==> src/rtl/rx_fc_credit_return.sv <==
// VC0 receive credit counters, InitFC1/InitFC2 handshake and UpdateFC source; DLLP loads one cycle after a freed credit.
// Output is held under dllp_ready backpressure; optional FC_PERIODIC_UPDATE_EN re-advertises every class each TIMER_PERIOD cycles.
module rx_fc_credit_return #(
   parameter int PH_INIT      = 16,
   parameter int PD_INIT      = 16,
   parameter int NPH_INIT     = 16,
   parameter int NPD_INIT     = 16,
   parameter int CH_INIT      = 16,
   parameter int CD_INIT      = 16,
   parameter int TIMER_PERIOD = 1024
) (
   input  logic        clk,
   input  logic        rst_n,
   input  logic        link_up,
   input  logic        ph_rd_en,
   input  logic        pd_rd_en,
   input  logic        nph_rd_en,
   input  logic        npd_rd_en,
   input  logic        ch_rd_en,
   input  logic        cd_rd_en,
   output logic        dllp_valid,
   input  logic        dllp_ready,
   output logic [31:0] dllp_data,
   output logic        fc_init_done
);

   typedef enum logic [1:0] {INIT1, INIT2, ACTIVE} state_t;

   localparam logic [1:0] CLS_P      = 2'd0;
   localparam logic [1:0] CLS_CPL    = 2'd2;
   localparam logic [1:0] KIND_INIT1 = 2'd0;
   localparam logic [1:0] KIND_INIT2 = 2'd1;
   localparam logic [1:0] KIND_UPD   = 2'd2;

   state_t      state;
   logic [1:0]  idx;
   logic [1:0]  last;
   logic [2:0]  pend;
   logic [2:0]  inc;
   logic [2:0]  pend_set;
   logic [2:0]  rr_clr;
   logic [7:0]  ph_cnt, nph_cnt, ch_cnt;
   logic [11:0] pd_cnt, npd_cnt, cd_cnt;
   logic [7:0]  hdr_of [3];
   logic [11:0] dat_of [3];
   logic [1:0]  c1, c2, rr_pick, idx_nxt, init_kind;
   logic        rr_any, can_load, tmr_tc;

   function automatic logic [1:0] nxt_cls(input logic [1:0] c);
      return (c == CLS_CPL) ? CLS_P : c + 2'd1;
   endfunction

   function automatic logic [7:0] fc_type(input logic [1:0] kind, input logic [1:0] cls);
      logic [7:0] base;
      case (kind)
         KIND_INIT1: base = 8'h40;
         KIND_INIT2: base = 8'hC0;
         default:    base = 8'h80;
      endcase
      return base + {2'b00, cls, 4'b0000};
   endfunction

   function automatic logic [31:0] mk(input logic [7:0] typ, input logic [7:0] hdr, input logic [11:0] dat);
      return {typ, 2'b00, hdr, 2'b00, dat};
   endfunction

   // Class index: 0 = posted, 1 = non-posted, 2 = completion.
   assign inc = {ch_rd_en | cd_rd_en, nph_rd_en | npd_rd_en, ph_rd_en | pd_rd_en};
   assign pend_set = inc | {3{tmr_tc}};

   assign hdr_of[0] = ph_cnt;
   assign hdr_of[1] = nph_cnt;
   assign hdr_of[2] = ch_cnt;
   assign dat_of[0] = pd_cnt;
   assign dat_of[1] = npd_cnt;
   assign dat_of[2] = cd_cnt;

   always_ff @(posedge clk or negedge rst_n) begin
      if (!rst_n) begin
         ph_cnt  <= 8'(PH_INIT);
         pd_cnt  <= 12'(PD_INIT);
         nph_cnt <= 8'(NPH_INIT);
         npd_cnt <= 12'(NPD_INIT);
         ch_cnt  <= 8'(CH_INIT);
         cd_cnt  <= 12'(CD_INIT);
      end else begin
         ph_cnt  <= ph_cnt  + 8'(ph_rd_en);
         pd_cnt  <= pd_cnt  + 12'(pd_rd_en);
         nph_cnt <= nph_cnt + 8'(nph_rd_en);
         npd_cnt <= npd_cnt + 12'(npd_rd_en);
         ch_cnt  <= ch_cnt  + 8'(ch_rd_en);
         cd_cnt  <= cd_cnt  + 12'(cd_rd_en);
      end
   end

   // Round-robin pick starting after the last class sent.
   always_comb begin
      c1        = nxt_cls(last);
      c2        = nxt_cls(c1);
      rr_any    = |pend;
      if (pend[c1])      rr_pick = c1;
      else if (pend[c2]) rr_pick = c2;
      else               rr_pick = last;
      can_load  = !dllp_valid || dllp_ready;
      rr_clr    = 3'b000;
      if (state == ACTIVE && can_load && rr_any) rr_clr[rr_pick] = 1'b1;
      init_kind = (state == INIT1) ? KIND_INIT1 : KIND_INIT2;
      idx_nxt   = idx + 2'd1;
   end

   always_ff @(posedge clk or negedge rst_n) begin
      if (!rst_n) begin
         state        <= INIT1;
         idx          <= CLS_P;
         last         <= CLS_CPL;
         pend         <= 3'b000;
         dllp_valid   <= 1'b0;
         dllp_data    <= 32'h0;
         fc_init_done <= 1'b0;
      end else if (!link_up) begin
         state        <= INIT1;
         idx          <= CLS_P;
         pend         <= 3'b000;
         dllp_valid   <= 1'b0;
         fc_init_done <= 1'b0;
      end else begin
         case (state)
            INIT1, INIT2: begin
               pend <= pend | inc;
               if (!dllp_valid) begin
                  dllp_valid <= 1'b1;
                  dllp_data  <= mk(fc_type(init_kind, idx), hdr_of[idx], dat_of[idx]);
               end else if (dllp_ready) begin
                  if (idx != CLS_CPL) begin
                     idx       <= idx_nxt;
                     dllp_data <= mk(fc_type(init_kind, idx_nxt), hdr_of[idx_nxt], dat_of[idx_nxt]);
                  end else if (state == INIT1) begin
                     state     <= INIT2;
                     idx       <= CLS_P;
                     dllp_data <= mk(fc_type(KIND_INIT2, CLS_P), hdr_of[CLS_P], dat_of[CLS_P]);
                  end else begin
                     // Credits freed on the entry edge itself still need advertising.
                     state        <= ACTIVE;
                     idx          <= CLS_P;
                     dllp_valid   <= 1'b0;
                     fc_init_done <= 1'b1;
                     pend         <= inc;
                  end
               end
            end
            default: begin
               pend <= (pend & ~rr_clr) | pend_set;
               if (can_load) begin
                  dllp_valid <= rr_any;
                  if (rr_any) begin
                     dllp_data <= mk(fc_type(KIND_UPD, rr_pick), hdr_of[rr_pick], dat_of[rr_pick]);
                     last      <= rr_pick;
                  end
               end
            end
         endcase
      end
   end

`ifdef FC_PERIODIC_UPDATE_EN
   localparam int TW = (TIMER_PERIOD > 1) ? $clog2(TIMER_PERIOD) : 1;
   logic [TW-1:0] tmr;

   assign tmr_tc = (state == ACTIVE) && (tmr == TW'(TIMER_PERIOD - 1));

   always_ff @(posedge clk or negedge rst_n) begin
      if (!rst_n) begin
         tmr <= '0;
      end else if (!link_up || state != ACTIVE || tmr_tc) begin
         tmr <= '0;
      end else begin
         tmr <= tmr + TW'(1);
      end
   end
`else
   // No timer built: never fires; TIMER_PERIOD is only meaningful with the timer.
   assign tmr_tc = (TIMER_PERIOD < 0);
`endif

endmodule

==> config.mk <==
export PLATFORM = ihp-sg13g2
export DESIGN_NAME = rx_fc_credit_return
export DESIGN_NICKNAME = d
export VERILOG_FILES = /design/src/rtl/rx_fc_credit_return.sv
export SDC_FILE = /design/constraint.sdc
export NUM_CORES = 1
export LEC_CHECK = 0
export BUFFER_PORTS_ARGS = -buffer_cell sg13g2_buf_2
export CAP_MARGIN = 20
export CELL_PAD_IN_SITES_DETAIL_PLACEMENT = 1
export CELL_PAD_IN_SITES_GLOBAL_PLACEMENT = 2
export CORE_MARGIN = 25
export CORE_UTILIZATION = 25
export DETAILED_ROUTE_END_ITERATION = 12
export GPL_ROUTABILITY_DRIVEN = 0
export MAX_ROUTING_LAYER = Metal4
export PLACE_DENSITY = 0.54
export SLEW_MARGIN = 20
export SYNTH_ARGS = -nofsm -noshare
export SYNTH_HDL_FRONTEND = slang
export SYNTH_SLANG_ARGS = --single-unit
==> constraint.sdc <==
create_clock -name clk -period 2.8 [get_ports clk]
set_clock_uncertainty 0.05 [all_clocks]
set_input_delay 0.14 -clock clk [delete_from_list [all_inputs] [get_ports clk]]
set_output_delay 0.14 -clock clk [all_outputs]
set_load 0.01 [all_outputs]
==> flow_metrics.env, run 1 <==
export IMPL_fanout_violations=1
export IMPL_antenna_found_initial=0
export IMPL_grt_use_total_pct=7.302
export IMPL_ios=44
export IMPL_post_route_period_util_pct=67.84
export IMPL_r2r_end="dllp_data[7]"
export IMPL_routed_wl_metal3_um=10660
export IMPL_cts_max_path_buffers=2
export IMPL_overflow=0
export IMPL_taps=0
export IMPL_drt_first_iter_violations=161
export IMPL_ys_warn_count=1
export IMPL_register_area_mm2=0.004654
export IMPL_metal2_length_um=11600
export IMPL_die_y_um=244.1
export IMPL_design_area_mm2=0.01048
export IMPL_antenna_left=0
export IMPL_outcome="finished with violations"
export IMPL_whs_ns=0.03607
export IMPL_endpoint_kind="flip-flop"
export IMPL_fp_dieW_um=244.1
export IMPL_fin_crit_ns=1.900
export IMPL_core_area_mm2=0.03656
export IMPL_finalSetupViolCount=0
export IMPL_grt_max_degree=17
export IMPL_clockRootBuffer="buf_8"
export IMPL_maxSlewHeadroom_pct=76.74
export IMPL_p_leak_nw=1631
export IMPL_htreeDepth=4
export IMPL_finalHoldViolCount=0
export IMPL_worstMarginPinSlew_ns=0.5832
export IMPL_hold_buffers=6
export IMPL_arrival_ns=2.01
export IMPL_yosysSeqAreaShare_pct=49.44
export IMPL_yosysTopAreaCellShare_pct=49.44
export IMPL_synth_seq_cells=95
export IMPL_synth_area_per_cell_um2=16.75
export IMPL_worstPathRequired_ns=2.91
export IMPL_setup_tns_ns=0
export IMPL_cts_post_setup_buffers_inserted=0
export IMPL_r2r_cells=8
export IMPL_cts_resized=0
export IMPL_top_layer="Metal4"
export IMPL_reg2reg_slack_ns=0.90
export IMPL_path_clk_slew_ns=0.03
export IMPL_dpl_cell_area_mm2=0.009629
export IMPL_wirelength_um=22790
export IMPL_reg2reg_from="idx[0]"
export IMPL_areaGrowthSynthToFinish_pct=11.33
export IMPL_route_metal4_wl_um=528
export IMPL_hold_path_class="input pin to asynchronous set/reset pin"
export IMPL_nNetsFinal=634
export IMPL_synthFlopType="dfrbpq_1"
export IMPL_num_vias=4172
export IMPL_rows=50
export IMPL_worstSetupPathType="flip-flop to flip-flop"
export IMPL_vdd_drop_max_v=0.005287
export IMPL_slew_violations=0
export IMPL_critPathMaxFanout=8
export IMPL_drc=0
export IMPL_ys_types=29
export IMPL_initial_core_util_pct=25.75
export IMPL_crit_path_start_kind="flip-flop"
export IMPL_cts_sinks=95
export IMPL_rsz0062_at_grt="no"
export IMPL_wire_per_inst_um=36.58
export IMPL_clkLatencyLatePin_ns=0.30
export IMPL_via_per_inst=6.697
export IMPL_pwr_density_cell_mw_per_mm2=432.7
export IMPL_cts_buffers=17
export IMPL_failed_checks="max-fanout violations"
export IMPL_yosys_area_top_type="dfrbpq_1"
export IMPL_clock_fmax_mhz=526.4
export IMPL_synth_area_top_cells="dfrbpq_1, xnor2_1, a22oi_1"
export IMPL_io_buffers=35
export IMPL_multi_input_comb_area_mm2=0.004053
export IMPL_syn_area_mm2=0.009415
export IMPL_antenna_cells=0
export IMPL_drt_first_pass_iters=4
export IMPL_grt_pass1_wl_um=34550
export IMPL_grt_pass1_vias=4612
export IMPL_layout_drive_gt1_share_pct=9.310
export IMPL_synth_common_cells="dfrbpq_1, nand2_1, xnor2_1"
export IMPL_maxCapViolations=0
export IMPL_fill_cells=2629
export IMPL_dieArea_mm2=0.05957
export IMPL_netlist_instances=562
export IMPL_yosysMostFrequentCell="dfrbpq_1"
export IMPL_cts_tree="built"
export IMPL_place_hpwl_um=18070
## cell families after synthesis
family | share of synthesized area [%]
AND/OR/NAND/NOR | 15.96
AO/OA/AOI/OAI | 15.21
flip-flops | 49.44
buffers and inverters | 7.440
XOR/XNOR | 8.789
multiplexers | 3.084
other | 0.07710
## report_power, final
part | internal [mW] | switching [mW]
clock network | 0.856 | 0.416
logic | 0.307 | 0.308
registers | 2.35 | 0.301
## sequential cells by signal, indices dropped and copies added (netlist names)
register / count
dllp_data: 24
state: 2
ch_cnt: 8
last: 2
dllp_valid: 1
pd_cnt: 12
npd_cnt: 12
pend: 3
nph_cnt: 8
cd_cnt: 12
fc_init_done: 1
idx: 2
ph_cnt: 8
## routing by layer
| metal | track usage (%) | vias to the layer above |
|---|---|---|
| Metal5 | - | - |
| Metal4 | 0 | 0 |
| Metal3 | 8.845 | 39 |
| Metal2 | 12.65 | 1998 |
| Metal1 | - | 2135 |
## stage by stage
step,cells,utilization (%),setup slack [ns],power (mW)
2_1_floorplan,569,-,1.582,3.000
3_3_place_gp,599,26.34,0.9718,3.275
5_1_grt,623,28.67,0.6967,4.747
4_1_cts,623,28.67,0.8937,4.589
3_5_place_dp,599,26.34,0.8826,3.292
6_report,623,28.67,0.9004,4.536
## worst max-delay path by stage
stage,endpoint,depth (start not counted),slack [ns],start
6_report,dllp_data[7],8,0.90,idx[0]
5_1_grt,dllp_data[7],8,0.70,idx[0]
4_1_cts,dllp_data[14],8,0.89,idx[0]
3_5_place_dp,dllp_data[7],8,0.88,idx[0]
3_3_place_gp,dllp_data[11],8,0.97,idx[0]
2_1_floorplan,pd_cnt[11],7,1.58,pd_cnt[1]
## worst max-delay path, cell delays in order, from the launching register on
cell	delay, ns
dfrbpq_1	0.25
buf_1	0.20
buf_1	0.20
and2_1	0.20
mux2_1	0.19
mux2_1	0.22
buf_1	0.22
a22oi_1	0.11
a22oi_1	0.12
## placed cells by master (no fill, tap or decap), drive strengths merged
cell / n
a21o: 10
a21oi: 25
a221oi: 22
a22oi: 39
and2: 10
and3: 4
buf: 98
dfrbpq: 95
dlygate4sd3: 6
inv: 39
mux2: 16
nand2: 42
nand2b: 13
nand3: 26
nand3b: 1
nand4: 10
nor2: 25
nor2b: 15
nor3: 18
nor4: 2
o21ai: 37
or2: 3
or4: 2
tielo: 8
xnor2: 40
xor2: 17
## cell type report
type | instances | share of cell area [%]
Clock inverter | 1 | 0.05193
Clock buffer | 17 | 7.149
Sequential cell | 95 | 44.40
Inverter | 38 | 1.973
Multi-Input combinational cell | 377 | 38.67
Timing Repair Buffer | 87 | 7.201
Tie cell | 8 | 0.5539
Note: power is estimated with default switching activity, not from simulation.
==> run 2, diff against run 1 <==
--- a/config.mk
+++ b/config.mk
@@ -5,6 +5,7 @@
 export SDC_FILE = /design/constraint.sdc
 export NUM_CORES = 1
 export LEC_CHECK = 0
+export ABC_AREA = 1
 export BUFFER_PORTS_ARGS = -buffer_cell sg13g2_buf_2
 export CAP_MARGIN = 20
 export CELL_PAD_IN_SITES_DETAIL_PLACEMENT = 1
@@ -14,7 +15,7 @@
 export DETAILED_ROUTE_END_ITERATION = 12
 export GPL_ROUTABILITY_DRIVEN = 0
 export MAX_ROUTING_LAYER = Metal4
-export PLACE_DENSITY = 0.54
+export PLACE_DENSITY = 0.56
 export SLEW_MARGIN = 20
 export SYNTH_ARGS = -nofsm -noshare
 export SYNTH_HDL_FRONTEND = slang
==> constraint.sdc (replaced) <==
create_clock -name clk -period 1.75 [get_ports clk]
set_clock_uncertainty 0.05 [all_clocks]
set_input_delay 0.0875 -clock clk [delete_from_list [all_inputs] [get_ports clk]]
set_output_delay 0.0875 -clock clk [all_outputs]
set_load 0.01 [all_outputs]
==> run 2 against run 1 <==
The flow still finishes with violations (max-fanout violations). Non-clock buffer count up 29. Register-to-register slack worse by 0.72 ns. Critical path depth is 1 higher. Worst hold slack worse by 0.015 ns. Clock power grew 62%. Global-route usage up 0.71 points. Routed wire length is 8.6% higher. Largest cell class unchanged.
==> flow_metrics.env, run 2 <==
export IMPL_outcome="finished with violations"
export IMPL_failed_checks="max-fanout violations"
export IMPL_synth_common_cells="nand2_1, dfrbpq_1, inv_1"
export IMPL_reg2reg_slack_ns=0.18
export IMPL_clkLatencyLatePin_ns=0.31
export IMPL_power_total_mw=7.760
export IMPL_arrival_ns=1.70
export IMPL_hold_path_class="input pin to asynchronous set/reset pin"
export IMPL_crit_path_start_kind="flip-flop"
export IMPL_yosysSeqAreaShare_pct=49.47
export IMPL_via_per_inst=6.009
export IMPL_drc=0
export IMPL_synth_seq_cells=95
export IMPL_design_area_mm2=0.01100
export IMPL_worstMarginPinSlew_ns=0.3386
export IMPL_fin_ws_ns=0.1766
export IMPL_worstPathRequired_ns=1.87
export IMPL_place_inst=738
export IMPL_drt_first_iter_violations=218
export IMPL_layout_drive_gt1_share_pct=10.47
export IMPL_pwr_density_cell_mw_per_mm2=705.5
export IMPL_synthFlopType="dfrbpq_1"
export IMPL_die_y_um=244.0
export IMPL_clockRootBuffer="buf_8"
export IMPL_syn_area_mm2=0.009408
export IMPL_fin_crit_ns=1.573
export IMPL_maxCapViolations=0
export IMPL_final_common_cell="nand2_1"
export IMPL_cts_buffers=17
export IMPL_yosysTopAreaCellShare_pct=49.47
export IMPL_post_route_period_util_pct=89.91
export IMPL_yosysMostFrequentCell="nand2_1"
export IMPL_pre_cts_ws_ns=0.07507
export IMPL_slew_violations=0
export IMPL_p_leak_nw=1583
export IMPL_areaGrowthSynthToFinish_pct=16.91
export IMPL_critPathMaxFanout=7
export IMPL_cpPeakStageDelay_ns=0.26
export IMPL_antenna_found_initial=0
export IMPL_ys_warn_count=1
export IMPL_initial_core_util_pct=25.73
export IMPL_htreeDepth=4
export IMPL_worstSetupPathType="flip-flop to flip-flop"
export IMPL_finalSetupViolCount=0
export IMPL_wire_per_inst_um=32.41
export IMPL_ys_types=24
export IMPL_crit_chain="inv_1, nand2_2, nor2_1, o21ai_1, nand3_1, buf_2, buf_1, buf_1, o21ai_1"
export IMPL_rsz0062_at_grt="yes"
export IMPL_place_hpwl_um=20060
export IMPL_fill_cells=2704
export IMPL_cts_max_path_buffers=2
export IMPL_reg2reg_from="idx[0]"
export IMPL_largest_register="dllp_data"
export IMPL_dieArea_mm2=0.05953
export IMPL_dpl_cell_area_mm2=0.01011
export IMPL_r2r_end="dllp_data[29]"
export IMPL_final_cells=764
export IMPL_crit_buf_inv=4
export IMPL_clockPowerShare_pct=26.5
export IMPL_finalHoldViolCount=0
export IMPL_vdd_drop_max_v=0.007120
export IMPL_antenna_cells=0
export IMPL_endpoint_kind="flip-flop"
export IMPL_wirelength_um=24760
export IMPL_cts_tree="built"
export IMPL_io_buffers=35
export IMPL_taps=0
export IMPL_num_vias=4591
export IMPL_cts_sinks=95
export IMPL_grt_pass1_vias=5267
export IMPL_grt_use_total_pct=8.010
export IMPL_grt_max_degree=17
export IMPL_power_switching_mw=1.900
export IMPL_final_core_util_pct=30.08
export IMPL_core_area_mm2=0.03656
export IMPL_cp_slowest_cell="dfrbpq_1"
export IMPL_final_cell_mix="nand2_1, dfrbpq_1, inv_1, nor2_1, buf_1"
export IMPL_clock_fmax_mhz=635.6
export IMPL_rows=50
export IMPL_path_clk_slew_ns=0.03
export IMPL_fanout_violations=1
export IMPL_synth_area_top_cells="dfrbpq_1, nand2_1, nor2_1"
export IMPL_overflow=0
export IMPL_largest_reg_flops=24
export IMPL_netlist_instances=652
export IMPL_nNetsFinal=775
export IMPL_grt_pass1_wl_um=38040
export IMPL_ios=44
export IMPL_synth_area_per_cell_um2=14.43
export IMPL_seqPwrFrac_pct=54.9
export IMPL_antenna_left=0
export IMPL_r2r_cells=9
export IMPL_p_comb_share_pct=18.6
export IMPL_cp_top_family="buffers and inverters"
export IMPL_p_int_mw=5.858
export IMPL_drt_first_pass_iters=4
export IMPL_fp_dieW_um=244.0
export IMPL_yosys_area_top_type="dfrbpq_1"
export IMPL_switching_share_pct=24.49
export IMPL_maxSlewHeadroom_pct=86.50
==> run 2: changes by cell type after synthesis, sizes merged, moves of 11 or more <==
cell,change
nand2,+70
nor2,+47
inv,+38
a21oi,+25
buf,-22
a221oi,-21
mux2,-16
a22oi,-15
nor2b,+15
o21ai,+13
xor2,-11
==> run 2: what timing repair did <==
item	CTS	global route
setup endpoints to repair	0	16
endpoints found under the hold margin	19	0
resized for setup	0	5
setup buffers	0	1
hold buffers	7	0
==> run 2: kinds of logic after synthesis <==
group	after synthesis	synth area share [%]
other	1	0.07715
XOR/XNOR	41	6.327
AND/OR/NAND/NOR	284	24.59
AO/OA/AOI/OAI	126	12.70
buffers and inverters	105	6.828
flip-flops	95	49.47
==> run 2: stage by stage <==
step | hold WS, ns | TNS, ns
floorplan | 0.1107 | 0
global placement | 0.2035 | 0
detailed placement | 0.2095 | 0
CTS | 0.007050 | 0
global route | 0.02820 | -0.06987
finish | 0.02131 | 0
==> run 2: layer usage <==
metal   track usage, %  up-vias  wire length, um
Metal4               0        0              194
Metal1               -     2407                -
Metal3           10.09       43            11800
Metal2           13.38     2141            12760
Metal5               -        -                0
==> run 2: how the worst max path moves through the flow <==
stage,start,endpoint,cells past startpoint
after floorplan,pd_cnt[0],pd_cnt[10],6
after global placement,idx[1],dllp_data[31],8
after detailed placement,idx[1],dllp_data[29],9
after CTS,idx[1],dllp_data[30],9
after global routing,idx[0],dllp_data[29],9
final,idx[0],dllp_data[29],9
==> run 2: cell type report <==
| type | count | area [um2] | share of cell area (%) |
|---|---|---|---|
| Tie cell | 8 | 58.06 | 0.5279 |
| Timing Repair Buffer | 116 | 996.1 | 9.056 |
| Inverter | 76 | 420.9 | 3.827 |
| Clock buffer | 17 | 749.3 | 6.813 |
| Sequential cell | 95 | 4654 | 42.31 |
| Multi-Input combinational cell | 451 | 4115 | 37.41 |
| Clock inverter | 1 | 5.443 | 0.04949 |
==> run 2: power by group through the flow <==
stage / Combinational, mW / Sequential (mW) / Clock [mW]
global route: 1.65 / 4.34 / 2.20
CTS: 1.47 / 4.27 / 2.10
finish: 1.44 / 4.26 / 2.06
global placement: 1.43 / 4.29 / 0
floorplan: 0.933 / 4.18 / 0
detailed placement: 1.45 / 4.29 / 0
==> run 3, diff against run 2 <==
--- a/config.mk
+++ b/config.mk
@@ -16,6 +16,7 @@
 export GPL_ROUTABILITY_DRIVEN = 0
 export MAX_ROUTING_LAYER = Metal4
 export PLACE_DENSITY = 0.56
+export REMOVE_ABC_BUFFERS = 1
 export SLEW_MARGIN = 20
 export SYNTH_ARGS = -nofsm -noshare
 export SYNTH_HDL_FRONTEND = slang
==> run 3 against run 2 <==
The flow still finishes with violations (max-fanout violations). Power up 0.19%. Cell area up 0.30%. Via count grew 1.2%. Combinational power about the same. Register-to-register slack got worse by 0.02 ns. Flip-flop and latch count is the same. Maximum frequency decreased by 1.5%. Critical endpoint is now dllp_data[6]. Largest cell class unchanged.
==> flow_metrics.env, run 3 (synthesis gave the netlist of run 2 again) <==
export IMPL_worstMarginPinSlew_ns=0.4892
export IMPL_finalSetupViolCount=0
export IMPL_rows=50
export IMPL_areaGrowthSynthToFinish_pct=17.26
export IMPL_clock_fmax_mhz=626.0
export IMPL_grt_pass1_wl_um=38430
export IMPL_antenna_left=0
export IMPL_finalHoldViolCount=0
export IMPL_io_buffers=35
export IMPL_fp_dieW_um=244.0
export IMPL_wirelength_um=25190
export IMPL_reg2reg_slack_ns=0.15
export IMPL_clkLatencyLatePin_ns=0.30
export IMPL_fin_ws_ns=0.1526
export IMPL_outcome="finished with violations"
export IMPL_vdd_drop_max_v=0.006678
export IMPL_cts_max_path_buffers=2
export IMPL_arrival_ns=1.71
export IMPL_via_per_inst=6.087
export IMPL_grt_use_total_pct=8.077
export IMPL_final_cells=763
export IMPL_largest_reg_flops=24
export IMPL_path_clk_slew_ns=0.03
export IMPL_maxCapViolations=0
export IMPL_worstPathRequired_ns=1.87
export IMPL_clockRootBuffer="buf_8"
export IMPL_slew_violations=0
export IMPL_grt_max_degree=17
export IMPL_crit_chain="nand3_1, nand3_1, inv_1, nor2_1, buf_4, a21oi_1, nand2_1, nand2_1, o21ai_1"
export IMPL_drt_first_pass_iters=4
export IMPL_route_metal4_wl_um=274
export IMPL_largest_register="dllp_data"
export IMPL_drc=0
export IMPL_nNetsFinal=774
export IMPL_pre_cts_ws_ns=0.01755
export IMPL_critPathMaxFanout=8
export IMPL_cp_slowest_cell="nor2_1"
export IMPL_p_leak_nw=1583
export IMPL_core_area_mm2=0.03656
export IMPL_overflow=0
export IMPL_htreeDepth=4
export IMPL_pwr_density_cell_mw_per_mm2=704.7
export IMPL_routed_wl_metal3_um=12230
export IMPL_crit_path_start_kind="flip-flop"
export IMPL_antenna_found_initial=0
export IMPL_cpPeakStageDelay_ns=0.38
export IMPL_antenna_cells=0
export IMPL_min_path_cells=4
export IMPL_hold_path_class="input pin to flip-flop"
export IMPL_layout_drive_gt1_share_pct=10.35
export IMPL_drt_first_iter_violations=162
export IMPL_num_vias=4644
export IMPL_ios=44
export IMPL_taps=0
export IMPL_place_inst=734
export IMPL_dieArea_mm2=0.05953
export IMPL_die_y_um=244.0
export IMPL_fanout_violations=1
export IMPL_final_common_cell="nand2_1"
export IMPL_wire_per_inst_um=33.01
export IMPL_maxSlewHeadroom_pct=80.49
export IMPL_power_total_mw=7.774
export IMPL_final_cell_mix="nand2_1, dfrbpq_1, inv_1, nor2_1, buf_1"
export IMPL_fin_crit_ns=1.597
export IMPL_rsz0062_at_grt="no"
export IMPL_failed_checks="max-fanout violations"
export IMPL_initial_core_util_pct=25.73
export IMPL_metal2_length_um=12680
export IMPL_whs_ns=0.06605
export IMPL_r2r_cells=9
export IMPL_place_hpwl_um=20270
export IMPL_post_route_period_util_pct=91.28
export IMPL_grt_pass1_vias=5295
export IMPL_cts_tree="built"
export IMPL_cts_buffers=17
export IMPL_cts_sinks=95
export IMPL_worstSetupPathType="flip-flop to flip-flop"
export IMPL_endpoint_kind="flip-flop"
[run 3: cell types whose count changed in the layout (fill, tap and decap cells not counted), sizes merged]
cell	before	now
dlygate4sd3	7	8
buf	126	124
[run 3: path summary, 6_finish.rpt]
| kind | startpoint | end |
|---|---|---|
| setup / recovery | last[1] | dllp_data[6] |
| hold / removal | dllp_ready | dllp_valid |
| setup reg to reg | last[1] | dllp_data[6] |
| hold reg to reg | ph_cnt[1] | ph_cnt[1] |
| max in group asynchronous | rst_n | npd_cnt[3] |
| min in group asynchronous | rst_n | ch_cnt[0] |
[run 3: final cells by class]
cell class / count / area, um2
Tie cell: 8 / 58.06
Timing Repair Buffer: 115 / 1027
Clock buffer: 17 / 749.3
Fill cell: 2682 / 25530
Multi-Input combinational cell: 451 / 4111
Clock inverter: 1 / 5.443
Sequential cell: 95 / 4658
Inverter: 76 / 422.8
[run 3: layer usage]
metal	up-vias	part of all wire (%)	global-route usage [%]
Metal1	2416	-	-
Metal2	2168	50	13.07
Metal3	60	49	10.51
Metal5	-	0	-
Metal4	0	1.1	0
[run 3: critical path, delay by kind of cell (launching register included)]
kind | cells | cell delay, ns
AND/OR/NAND/NOR | 5 | 0.73
buffers and inverters | 2 | 0.32
flip-flops | 1 | 0.23
AO/OA/AOI/OAI | 2 | 0.13
[run 3: power breakdown]
part	switching, mW	internal, mW	total (mW)
Sequential	0.416	3.85	4.27
Clock	0.676	1.37	2.05
Combinational	0.817	0.641	1.46
[run 3: through the flow]
step / area (um2) / utilization, % / setup TNS (ns)
finish: 11030 / 30.17 / 0
global route: 11030 / 30.17 / 0
CTS: 10990 / 30.06 / 0
detailed placement: 10100 / 27.64 / 0
global placement: 10100 / 27.64 / 0
floorplan: 9235 / - / -0.3329
[run 3: timing repair]
action / in CTS / in global routing
hold buffers: 8 / 0
hold endpoints to repair: 21 / 0
setup buffers: 0 / 3
setup endpoints to repair: 0 / 15
resized for setup: 0 / 6
